==> src/rtl/uart_receiver.sv <==
`timescale 1ns/1ps
// 8N1 UART receiver with 16x oversampling, stop-bit check and break handling.
// Define UART_RX_PARITY_EN for 8E1 frames (PARITY state and parity_err strobe).
//
// state  | meaning
// IDLE   | line idle, waiting for a low sample on a tick
// START  | validating the start bit at its mid-point
// DATA   | sampling 8 data bits LSB-first at mid-bit
// PARITY | sampling the parity bit (parity build only)
// STOP   | sampling the stop bit, strobing Rx_done
// BREAK  | line held low after a frame, waiting for it to return high
module uart_receiver #(
  parameter int CLK_FREQ   = 100_000_000,
  parameter int BAUD       = 9600,
  parameter int OVERSAMPLE = 16
) (
  input  logic       clk_100MHz,
  input  logic       rst_n,
  input  logic       Rx,
  output logic [7:0] Dout,
  output logic       Rx_done,
  output logic       frame_err,
  output logic       parity_err,
  output logic       Rx_busy
);

  localparam int DIV   = CLK_FREQ / (BAUD * OVERSAMPLE);
  localparam int DIV_W = (DIV > 1) ? $clog2(DIV) : 1;
  localparam logic [DIV_W-1:0] DIV_LAST = DIV_W'(DIV - 1);

`ifdef UART_RX_PARITY_EN
  typedef enum logic [2:0] {IDLE, START, DATA, PARITY, STOP, BREAK} state_t;
`else
  typedef enum logic [2:0] {IDLE, START, DATA, STOP, BREAK} state_t;
`endif

  state_t           state;
  logic             rx_meta;
  logic             rx_s;
  logic [DIV_W-1:0] div_cnt;
  logic             tick;
  logic [3:0]       s_cnt;
  logic [2:0]       b_cnt;
  logic [7:0]       shift;
`ifdef UART_RX_PARITY_EN
  logic             par_bit;
`endif

  always_ff @(posedge clk_100MHz) begin
    if (!rst_n) begin
      rx_meta <= 1'b1;
      rx_s    <= 1'b1;
    end else begin
      rx_meta <= Rx;
      rx_s    <= rx_meta;
    end
  end

  // Free-running oversample tick; the frame logic never restarts it.
  always_ff @(posedge clk_100MHz) begin
    if (!rst_n) begin
      div_cnt <= '0;
    end else if (div_cnt == DIV_LAST) begin
      div_cnt <= '0;
    end else begin
      div_cnt <= div_cnt + DIV_W'(1);
    end
  end

  assign tick = (div_cnt == DIV_LAST);

  always_ff @(posedge clk_100MHz) begin
    if (!rst_n) begin
      state      <= IDLE;
      s_cnt      <= 4'd0;
      b_cnt      <= 3'd0;
      shift      <= 8'h00;
      Dout       <= 8'h00;
      Rx_done    <= 1'b0;
      frame_err  <= 1'b0;
      parity_err <= 1'b0;
      Rx_busy    <= 1'b0;
`ifdef UART_RX_PARITY_EN
      par_bit    <= 1'b0;
`endif
    end else begin
      Rx_done    <= 1'b0;
      frame_err  <= 1'b0;
      parity_err <= 1'b0;
      case (state)
        IDLE: begin
          s_cnt <= 4'd0;
          b_cnt <= 3'd0;
          if (tick && !rx_s) begin
            state   <= START;
            Rx_busy <= 1'b1;
          end
        end
        START: if (tick) begin
          if (s_cnt == 4'd7) begin
            s_cnt <= 4'd0;
            if (!rx_s) begin
              state <= DATA;
            end else begin
              state   <= IDLE;
              Rx_busy <= 1'b0;
            end
          end else begin
            s_cnt <= s_cnt + 4'd1;
          end
        end
        DATA: if (tick) begin
          s_cnt <= s_cnt + 4'd1;
          if (s_cnt == 4'd15) begin
            shift <= {rx_s, shift[7:1]};
            b_cnt <= b_cnt + 3'd1;
            if (b_cnt == 3'd7) begin
`ifdef UART_RX_PARITY_EN
              state <= PARITY;
`else
              state <= STOP;
`endif
            end
          end
        end
`ifdef UART_RX_PARITY_EN
        PARITY: if (tick) begin
          s_cnt <= s_cnt + 4'd1;
          if (s_cnt == 4'd15) begin
            par_bit <= rx_s;
            state   <= STOP;
          end
        end
`endif
        STOP: if (tick) begin
          s_cnt <= s_cnt + 4'd1;
          if (s_cnt == 4'd15) begin
            Dout      <= shift;
            Rx_done   <= 1'b1;
            frame_err <= !rx_s;
`ifdef UART_RX_PARITY_EN
            parity_err <= ^{shift, par_bit};
`else
            parity_err <= 1'b0;
`endif
            if (rx_s) begin
              state   <= IDLE;
              Rx_busy <= 1'b0;
            end else begin
              state <= BREAK;
            end
          end
        end
        // A held-low line must go high before a new start edge can count.
        BREAK: if (rx_s) begin
          state   <= IDLE;
          Rx_busy <= 1'b0;
        end
        default: begin
          state   <= IDLE;
          Rx_busy <= 1'b0;
        end
      endcase
    end
  end

endmodule

==> config.mk <==
export PLATFORM = asap7
export DESIGN_NAME = uart_receiver
export DESIGN_NICKNAME = d
export VERILOG_FILES = /design/src/rtl/uart_receiver.sv
export SDC_FILE = /design/constraint.sdc
export NUM_CORES = 1
export LEC_CHECK = 0
export BUFFER_PORTS_ARGS = -buffer_cell BUFx2_ASAP7_75t_R
export CORE_MARGIN = 2
export CORE_UTILIZATION = 35
export CORNER = WC
export DETAILED_ROUTE_END_ITERATION = 8
export GPL_ROUTABILITY_DRIVEN = 0
export PLACE_DENSITY = 0.58
export SLEW_MARGIN = 0
export SYNTH_ARGS = -nofsm -noshare
export SYNTH_HDL_FRONTEND = slang
export SYNTH_SLANG_ARGS = --single-unit
==> constraint.sdc <==
# times in ps, capacitances in fF
create_clock -name clk_100MHz -period 750 [get_ports clk_100MHz]
set_input_delay 37.5 -clock clk_100MHz [delete_from_list [all_inputs] [get_ports clk_100MHz]]
set_output_delay 37.5 -clock clk_100MHz [all_outputs]
set_load 5 [all_outputs]
==> out/qor.yml, run 1 <==
route:
  route.antenna.remaining_nets: 0
  vias_per_cell: 5.65
  m2_length_um: 183
  postRouteWirelength_um: 401
  vias: 1645
  firstDrtPassIters: 2
  first_iter_violations: 43
  wl_per_cell_um: 1.38
  wl_m3_um: 191
  wl_m4_um: 19
  drc: 0
cts:
  cts.sinks: 41
  ctsResizeCount: 0
  root_buffer: "BUFx2"
  cts_tree: "built"
  postCtsSetupBuffers: 0
  cts_hold_buffers: 2
  cts_buffers: 5
  cts.clk_slew.worst_paths_ps: 62
  h-tree-depth: 2
  clock_latency_ps: 84
  clk_path_buf_depth: 2
cells_and_area:
  finalNonFillerCells: 291
  num_antenna_cells: 0
  fin_util_pct: 37.6
  drive_gt1_share_pct: 32.0
  nets: 227
  synthToLayoutAreaGrowth_pct: 4.54
place:
  numPortBuffers: 13
  dp.cells: 281
  dp_hpwl_um: 278
synth:
  syn_inst: 227
  yosys_warnings: 1
  yosysUniqueCellTypes: 26
  ys_top_cells_by_area: "DFFHQNx1, NAND2x1, OA211x2"
  yosysTopAreaCell: "DFFHQNx1"
  netlist_area_sq_um: 28.9
  syn_avg_cell_area_sq_um: 0.127
  synth_seq_cells: 41
  synth-seq-area-share_pct: 41.4
  synth_top_cell_area_share_pct: 41.4
  syn-num-nets: 230
power:
  vdd.ir_drop.worst_v: 0.00101
  p_int_uw: 69.1
  combinationalPowerShare_pct: 2.8
  p_clk_share_pct: 39.3
  report.power.total_uw: 89.3
  swShare_pct: 22.2
  p_switching_uw: 19.8
  p_leak_uw: 0.402
  powerDensity_nw_per_um2: 2960
  seq_power_share_pct: 58.0
sta:
  clock_skew_ps: 10.4
  finalHoldViolCount: 0
  rsz0062_at_grt: "no"
  fin_crit_ps: 543
  setup_violations: 0
  tns_ps: 0
  maxSlewViolCount: 0
  fmax_ghz: 1.84
  finalCritPeriodShare_pct: 72.4
  maxSlewHeadroom_pct: 34.7
  worst_pin_slew_ps: 209
critical_path:
  worstPathArrival_ps: 604
  cp_slowest_stage_delay_ps: 130
  slowest_stage: "OR4x1"
  crit_chain: "OR4x1, OR5x1, OR2x2, OR4x1, NAND2x1, OA211x2"
  worst_setup_path_start_kind: "flip-flop"
  cp_max_fo: 17
  path_class: "reg2reg"
  crit_path_end_kind: "flip-flop"
  required_ps: 811
  cpMostUsedCell: "OR4x1"
run_status:
  outcome: "finished, final reports clean"
global_route:
  grt_pass1_wl_um: 665
  track_usage_pct: 2.96
  grt_max_degree: 32
  grt_pass1_vias: 1539
  globalRouteOverflowTotal: 0
die:
  num_rows: 33
  initial_core_util_pct: 36.0
  die_w_um: 13.1
  die_y_um: 13.1
  io_pins: 15
  core-area_sq_um: 80.4
  die_area_sq_um: 171
worst_hold_path:
  hold_class: "in2reg"
run:
  maxCapViolCount: 0
-- critical path: cells and delay by family, from the launching register on --
kind | cells | cell delay, ps
AOI/OAI and AO/OA | 1 | 45
and+or+nand+nor | 5 | 356
DFF | 1 | 118
-- final cells by class --
cell class	instances	area, sq um
clock buffers	6	0.802
clock inverters	2	0.175
fillers	403	50.1
inverters	30	1.31
multi-input cells	129	12.8
flip-flops and latches	41	12.0
well taps	66	1.92
tie cells	1	0.0437
repair buffers	16	1.17
-- metrics by stage --
step | hold WS [ps] | worst slack, ps | instance area [sq um]
finish | 19.9 | 207 | 30.2
global route | 17.9 | 188 | 30.2
CTS | 18.3 | 206 | 30.2
detailed placement | 67.9 | 217 | 29.1
global placement | 67.7 | 223 | 29.1
floorplan | 39.7 | 238 | 28.9
-- power by group through the flow --
stage / Sequential [uW] / Combinational, uW / Clock (uW)
2_1_floorplan: 53.9 / 2.29 / 0
6_report: 51.8 / 2.48 / 35.1
3_3_place_gp: 53.9 / 2.32 / 0
5_1_grt: 51.8 / 2.59 / 37.4
4_1_cts: 51.8 / 2.48 / 35.6
3_5_place_dp: 53.9 / 2.32 / 0
-- state kept, by name, indices dropped and copies added, names as in the netlist --
name       cells
Dout           8
Rx_busy        1
Rx_done        1
b_cnt          3
div_cnt       10
frame_err      1
rx_meta        1
rx_s           1
s_cnt          4
shift          8
state          3
-- cells by family (layout without fill, tap and decap cells) --
| family | after synthesis | after routing | share of synthesized area, % |
|---|---|---|---|
| DFF | 41 | 41 | 41.4 |
| AOI/OAI and AO/OA | 34 | 34 | 13.1 |
| xor gates and xnor gates | 6 | 6 | 3.33 |
| buffers and inverters | 56 | 54 | 14.1 |
| other | 1 | 1 | 0.151 |
| and+or+nand+nor | 89 | 89 | 28.0 |
-- synthesized netlist by cell type --
cell type / number
DFFHQNx1: 41
INVx1: 30
NAND2x1: 26
OA211x2: 16
AND3x1: 15
BUFx2: 15
AND2x2: 14
OR3x1: 14
BUFx6f: 9
OAI21x1: 8
OA21x2: 6
OR2x2: 5
XOR2x2: 5
OR4x1: 4
AND4x1: 3
AO21x1: 3
NOR2x1: 3
AND5x1: 2
AOI21x1: 1
BUFx12f: 1
BUFx3: 1
NAND3x1: 1
OR5x1: 1
OR5x2: 1
TIELOx1: 1
XNOR2x2: 1
-- layer usage --
layer  GRT usage (%)  vias to the layer above  part of all wire [%]
M7                 0                        -                     0
M6                 0                        0                     0
M5             0.918                        0                   1.7
M4              1.20                       11                   4.7
M3              5.48                       38                    48
M2              6.87                      874                    46
M1                 -                      722                     -
-- cells in the final DEF (no fill, tap or decap), drive strengths merged --
cell type,synthesis,routed
AOI21,1,1
XNOR2,1,1
OAI21,8,8
OR3,14,14
AND5,2,2
OA21,6,6
OR4,4,4
OR5,2,2
AND2,14,14
NAND3,1,1
INV,30,32
OR2,5,5
AND4,3,3
AND3,15,15
BUF,26,22
XOR2,5,5
DFFHQN,41,41
NOR2,3,3
AO21,3,3
NAND2,26,26
TIELO,1,1
OA211,16,16
-- worst paths after layout --
| check | from | endpoint | slack [ps] | cells after the start |
|---|---|---|---|---|
| setup / recovery | s_cnt[0] | Dout[5] | 207 | 6 |
| hold / removal | rst_n | rx_s | 20 | 2 |
| setup reg to reg | s_cnt[0] | Dout[5] | 207 | 6 |
| hold reg to reg | rx_meta | rx_s | 66 | 1 |
Note: power is estimated with default switching activity, not from simulation.
==> inputs of run 2 (changes only) <==
--- a/config.mk
+++ b/config.mk
@@ -5,13 +5,14 @@
 export SDC_FILE = /design/constraint.sdc
 export NUM_CORES = 1
 export LEC_CHECK = 0
+export ABC_AREA = 1
 export BUFFER_PORTS_ARGS = -buffer_cell BUFx2_ASAP7_75t_R
 export CORE_MARGIN = 2
 export CORE_UTILIZATION = 35
 export CORNER = WC
 export DETAILED_ROUTE_END_ITERATION = 8
 export GPL_ROUTABILITY_DRIVEN = 0
-export PLACE_DENSITY = 0.58
+export PLACE_DENSITY = 0.6
 export SLEW_MARGIN = 0
 export SYNTH_ARGS = -nofsm -noshare
 export SYNTH_HDL_FRONTEND = slang
==> constraint.sdc (replaced) <==
# times in ps, capacitances in fF
create_clock -name clk_100MHz -period 470 [get_ports clk_100MHz]
set_input_delay 23.5 -clock clk_100MHz [delete_from_list [all_inputs] [get_ports clk_100MHz]]
set_output_delay 23.5 -clock clk_100MHz [all_outputs]
set_load 5 [all_outputs]
==> out/qor.yml, run 2 <==
sta:
  finalHoldViolCount: 0  # unchanged
  fin_crit_ps: 431  # -112 ps
  rsz0062_at_grt: "no"
  tns_ps: 0  # unchanged
  maxSlewHeadroom_pct: 30.5  # -4.2 points
  setup_violations: 0  # unchanged
  maxSlewViolCount: 0  # unchanged
  finalCritPeriodShare_pct: 91.8  # +19 points
  fmax_ghz: 2.32  # +26%
  worst_pin_slew_ps: 222  # +13.6 ps
  clock_skew_ps: 9.63  # -0.783 ps
critical_path:
  r2r_cells: 10  # +4
  cp_max_fo: 4  # -13
  worstPathArrival_ps: 494  # -110 ps
  rrSetupSlack_ps: 39  # -168 ps
  required_ps: 532  # -278 ps
  worst_setup_path_start_kind: "flip-flop"
  rr_startpoint: "state[0]"
  crit_path_end_kind: "flip-flop"
  r2r_end: "Rx_busy"
  path_class: "reg2reg"
die:
  die_y_um: 13.6  # +4.2%
  io_pins: 15  # unchanged
  num_rows: 35  # +6.1%
  die_area_sq_um: 186  # +8.6%
  die_w_um: 13.6  # +4.2%
  initial_core_util_pct: 36.0  # about the same
  core-area_sq_um: 90.3  # +12%
worst_hold_path:
  whs_endpoint: "Rx_busy"
  min_from: "rst_n"
  hold_class: "in2reg"
  hold_depth: 4  # +2
synth:
  yosys_warnings: 1  # unchanged
  yosysTopAreaCell: "DFFHQNx1"
  yosys_most_used_dff: "DFFHQNx1"
  async_flop_share_pct: 0  # unchanged
  synth-seq-area-share_pct: 36.8  # -4.6 points
  syn_avg_cell_area_sq_um: 0.128  # +0.50%
  ys_top_cells_by_area: "DFFHQNx1, AOI21x1, INVx1"
  syn_inst: 254  # +12%
  yosysMostFrequentCell: "INVx1"
  synth_top_cell_area_share_pct: 36.8  # -4.6 points
  yosys-top-cells-count: "INVx1, DFFHQNx1, AOI21x1"
  yosysUniqueCellTypes: 28  # +7.7%
  synth_seq_cells: 41  # unchanged
  netlist_area_sq_um: 32.5  # +12%
  syn-num-nets: 257  # +12%
cts:
  cts_buffers: 5  # unchanged
  cts_tree: "built"
  root_buffer: "BUFx2"
  cts.clk_slew.worst_paths_ps: 65  # +4 ps
  clock_latency_ps: 83  # about the same
  cts.sinks: 41  # unchanged
  h-tree-depth: 2  # unchanged
  clk_path_buf_depth: 2  # unchanged
  ctsResizeCount: 0  # unchanged
global_route:
  grt_pass1_vias: 1970  # +28%
  grt_pass1_wl_um: 888  # +34%
  grt_max_degree: 27  # -16%
  globalRouteOverflowTotal: 0  # unchanged
  track_usage_pct: 3.57  # +0.62 points
power:
  powerDensity_nw_per_um2: 3520  # +19%
  report.power.total_uw: 128  # +43%
  vdd.ir_drop.worst_v: 0.00103  # +2.3%
  p_leak_uw: 0.453  # +13%
cells_and_area:
  synthToLayoutAreaGrowth_pct: 11.7
  largestRegisters: "div_cnt: 10 flops, Dout: 8 flops, shift: 8 flops"
  fin_util_pct: 40.2  # +2.6 points
  largest_reg_flops: 10  # unchanged
  mostFrequentLayoutCell: "INVx1"
  n_fill_cell: 473  # +17%
  nets: 283  # +25%
  mostFrequentLayoutCells: "INVx1, DFFHQNx1, BUFx2"
  largest_register: "div_cnt"
  drive_gt1_share_pct: 26.3  # -5.7 points
  num_antenna_cells: 0  # unchanged
place:
  numPortBuffers: 13  # unchanged
  dp_hpwl_um: 379  # +36%
route:
  drc: 0  # unchanged
  first_iter_violations: 25  # -42%
  route.antenna.remaining_nets: 0  # unchanged
  vias: 1985  # +21%
  vias_per_cell: 5.66  # about the same
  wl_per_cell_um: 1.42  # +3.0%
  firstDrtPassIters: 2  # unchanged
  postRouteWirelength_um: 498  # +24%
run_status:
  outcome: "finished, final reports clean"
run:
  maxCapViolCount: 0  # unchanged
-- run 2: changes by cell type in the layout (fill, tap and decap cells not counted), moves of 6 or more --
cell / change
AND2x2: -8
NAND2x2: +6
OA211x2: -16
AOI211x1: +8
INVx1: +14
AOI21x1: +23
NAND3x1: +7
NOR2x1: +17
OA21x2: +6
AO21x1: +9
BUFx2: +9
OR3x1: -14
-- run 2: final cells by class --
class                           instances  area [sq um]  share of cell area (%)
Multi-Input combinational cell        156          17.5                    48.2
Sequential cell                        41          12.0                    32.9
Inverter                               49          2.25                    6.18
Tap cell                               70          2.04                    5.62
Timing Repair Buffer                   26          1.91                    5.26
Clock buffer                            5         0.365                    1.00
Clock inverter                          3         0.262                   0.723
Tie cell                                1        0.0437                   0.120
-- run 2: stage by stage --
stage,instance area [sq um],hold slack (ps),instances,setup WS (ps)
floorplan,32.5,40.5,254,35.8
global placement,35.4,66.2,339,48.4
detailed placement,35.4,66.3,339,47.8
CTS,36.3,2.43,351,36.2
global route,36.3,0.924,351,16.4
finish,36.3,4.04,351,38.6
-- run 2: where the power goes --
group / leakage (uW) / switching [uW] / internal, uW / total, uW
Sequential: 0.105 / 0.457 / 81.3 / 81.9
Clock: 0.00896 / 29.1 / 11.5 / 40.6
Combinational: 0.339 / 3.54 / 1.56 / 5.44
-- run 2: worst max-delay path, cell delays in order, from the launching register on --
cell and delay [ps]:
DFFHQNx1 114, INVx1 41, NAND2x1 42, NOR2x2 35, OAI21x1 24, NAND2x1 30, INVx1 28, NAND2x1 24
NOR2x1 22, AND2x2 34, NOR2x1 16
-- run 2: worst max path at each step --
stage / startpoint / endpoint / slack (ps) / depth (start not counted)
2_1_floorplan: div_cnt[7] / shift[7] / 36 / 8
3_3_place_gp: state[0] / Rx_busy / 48 / 10
5_1_grt: state[0] / Rx_busy / 16 / 10
3_5_place_dp: state[0] / Rx_busy / 48 / 10
6_report: state[0] / Rx_busy / 39 / 10
4_1_cts: state[0] / Rx_busy / 36 / 10
-- run 2: logic make-up (layout without fill, tap and decap cells) --
kind of cell | Yosys count | after routing | synth area share, %
DFF | 41 | 41 | 36.8
other | 1 | 1 | 0.135
AOI/OAI and AO/OA | 66 | 66 | 23.5
xor gates and xnor gates | 3 | 3 | 1.48
and+or+nand+nor | 87 | 87 | 28.8
buffers and inverters | 56 | 83 | 9.33
-- run 2: per-layer routing --
metal	track usage [%]	wire [um]	vias up
M3	6.44	225	50
M6	0	0	0
M5	0.710	11	0
M2	8.73	229	1063
M7	0	0	-
M4	1.56	31	11
M1	-	-	861
-- run 2: repair_timing --
item,4_1_cts,5_1_grt
setup endpoints to repair,0,0
hold buffers,4,0
setup buffers,0,0
hold endpoints to repair,7,0
==> inputs of run 3 (changes only) <==
--- a/config.mk
+++ b/config.mk
@@ -12,7 +12,7 @@
 export CORNER = WC
 export DETAILED_ROUTE_END_ITERATION = 8
 export GPL_ROUTABILITY_DRIVEN = 0
-export PLACE_DENSITY = 0.6
+export PLACE_DENSITY = 0.58
 export SLEW_MARGIN = 0
 export SYNTH_ARGS = -nofsm -noshare
 export SYNTH_HDL_FRONTEND = slang
==> constraint.sdc (replaced) <==
# times in ps, capacitances in fF
create_clock -name clk_100MHz -period 485 [get_ports clk_100MHz]
set_input_delay 24.25 -clock clk_100MHz [delete_from_list [all_inputs] [get_ports clk_100MHz]]
set_output_delay 24.25 -clock clk_100MHz [all_outputs]
set_load 5 [all_outputs]
==> out/qor.yml, run 3 (same netlist as run 2, synthesis figures left out) <==
cts:
  cts.sinks: 41  # unchanged
  clk_path_buf_depth: 2  # unchanged
  cts_hold_buffers: 4  # unchanged
  postCtsSetupBuffers: 0  # unchanged
  h-tree-depth: 2  # unchanged
  cts_buffers: 5  # unchanged
  ctsResizeCount: 0  # unchanged
  cts_tree: "built"
  root_buffer: "BUFx2"
  clock_latency_ps: 88  # +5 ps
  cts.clk_slew.worst_paths_ps: 68  # +3 ps
sta:
  fin_crit_ps: 436  # +4.10 ps
  clock_skew_ps: 11.2  # +1.60 ps
  setup_violations: 0  # unchanged
  maxSlewViolCount: 0  # unchanged
  fmax_ghz: 2.30  # -0.94%
  worst_pin_slew_ps: 232  # +9.57 ps
  finalHoldViolCount: 0  # unchanged
  maxSlewHeadroom_pct: 27.5  # -3.0 points
  rsz0062_at_grt: "no"
  tns_ps: 0  # unchanged
  finalCritPeriodShare_pct: 89.8  # -2.0 points
  fin_ws_ps: 49.5  # +10.9 ps
global_route:
  track_usage_pct: 3.63  # +0.060 points
  globalRouteOverflowTotal: 0  # unchanged
  grt_pass1_vias: 1935  # -1.8%
  grt_max_degree: 27  # unchanged
  grt_pass1_wl_um: 880  # -0.90%
cells_and_area:
  largestRegisters: "div_cnt: 10 flops, Dout: 8 flops, shift: 8 flops"
  drive_gt1_share_pct: 26.1  # -0.26 points
  n_fill_cell: 457  # -3.4%
  largest_register: "div_cnt"
  mostFrequentLayoutCells: "INVx1, DFFHQNx1, BUFx2"
  nets: 282  # -0.35%
  mostFrequentLayoutCell: "INVx1"
  num_antenna_cells: 0  # unchanged
  synthToLayoutAreaGrowth_pct: 13.2
  largest_reg_flops: 10  # unchanged
run_status:
  outcome: "finished, final reports clean"
die:
  io_pins: 15  # unchanged
  initial_core_util_pct: 36.0  # unchanged
  num_rows: 35  # unchanged
  die_y_um: 13.6  # unchanged
  die_w_um: 13.6  # unchanged
  die_area_sq_um: 186  # unchanged
  core-area_sq_um: 90.3  # unchanged
critical_path:
  cp_max_fo: 8  # +4
  path_delay_family: "simple AND/OR/NAND/NOR gates"
  crit_path_end_kind: "flip-flop"
  cp_slowest_stage_delay_ps: 112  # -2 ps
  crit_chain: "NAND2x1, NOR3x2, NAND2x2, BUFx2, NAND2x1, AO21x1, NOR2x1"
  slowest_stage: "DFFHQNx1"
  cpMostUsedCell: "NAND2x1"
  path_class: "reg2reg"
  worst_setup_path_start_kind: "flip-flop"
  required_ps: 548  # +16 ps
  worstPathArrival_ps: 498  # +5 ps
  cp_num_buf_inv: 1  # -1
run:
  maxCapViolCount: 0  # unchanged
worst_hold_path:
  hold_class: "in2reg"
route:
  wl_m4_um: 32  # +3.2%
  firstDrtPassIters: 2  # unchanged
  wl_per_cell_um: 1.47  # +3.9%
  vias_per_cell: 5.75  # +1.7%
  first_iter_violations: 50  # +100%
  vias: 2013  # +1.4%
  route.antenna.remaining_nets: 0  # unchanged
  wl_m3_um: 255  # +13%
  postRouteWirelength_um: 516  # +3.6%
  routed.top_layer: "M5"
  m2_length_um: 215  # -6.1%
  drc: 0  # unchanged
place:
  dp_hpwl_um: 394  # +4.0%
  numPortBuffers: 13  # unchanged
  place_ws_ps: 63.2  # +15.4 ps
power:
  powerDensity_nw_per_um2: 3860  # +9.6%
  vdd.ir_drop.worst_v: 0.00156  # +52%
  p_leak_uw: 0.460  # +1.5%
run 3: worst paths after layout:
path / startpoint / to / slack (ps) / cells after the start
max reg2reg: div_cnt[4] / div_cnt[6] / 49 / 7
min: Rx / rx_meta / 18 / 4
max: div_cnt[4] / div_cnt[6] / 49 / 7
min reg2reg: rx_meta / rx_s / 67 / 1
run 3: cell type report:
type | count | area (sq um) | share of cell area (%)
inverters | 49 | 2.25 | 6.10
flip-flops and latches | 41 | 12.0 | 32.5
well taps | 70 | 2.04 | 5.54
repair buffers | 25 | 1.82 | 4.95
clock inverters | 2 | 0.423 | 1.15
clock buffers | 6 | 0.802 | 2.18
multi-input cells | 156 | 17.5 | 47.5
tie cells | 1 | 0.0437 | 0.119
run 3: per-layer routing:
metal	vias to the layer above	global-route usage, %
M6	0	0
M1	859	-
M5	0	1.06
M2	1090	8.12
M7	-	0
M4	14	1.54
M3	50	6.98
run 3: power breakdown:
part | switching [uW] | internal, uW | total, uW
sequential | 0.447 | 78.9 | 79.4
combinational | 3.46 | 1.52 | 5.31
clock | 30.3 | 27.1 | 57.5
total | 34.2 | 108 | 142
run 3: per-stage QoR:
| step | instance area (sq um) | hold slack, ps | util (%) | power (uW) | cells |
|---|---|---|---|---|---|
| 2_1_floorplan | 32.5 | 41.2 | - | 87.3 | 254 |
| 3_3_place_gp | 35.2 | 67.1 | 39.0 | 87.5 | 337 |
| 3_5_place_dp | 35.2 | 68.3 | 39.0 | 87.6 | 337 |
| 4_1_cts | 36.7 | 1.07 | 40.7 | 144 | 349 |
| 5_1_grt | 36.8 | 11.3 | 40.8 | 146 | 350 |
| 6_report | 36.8 | 17.5 | 40.8 | 142 | 350 |
run 3: worst min-delay path, cell delays in order:
cell	delay, ps
BUFx2	23
BUFx2	26
BUFx2	26
OR2x2	34
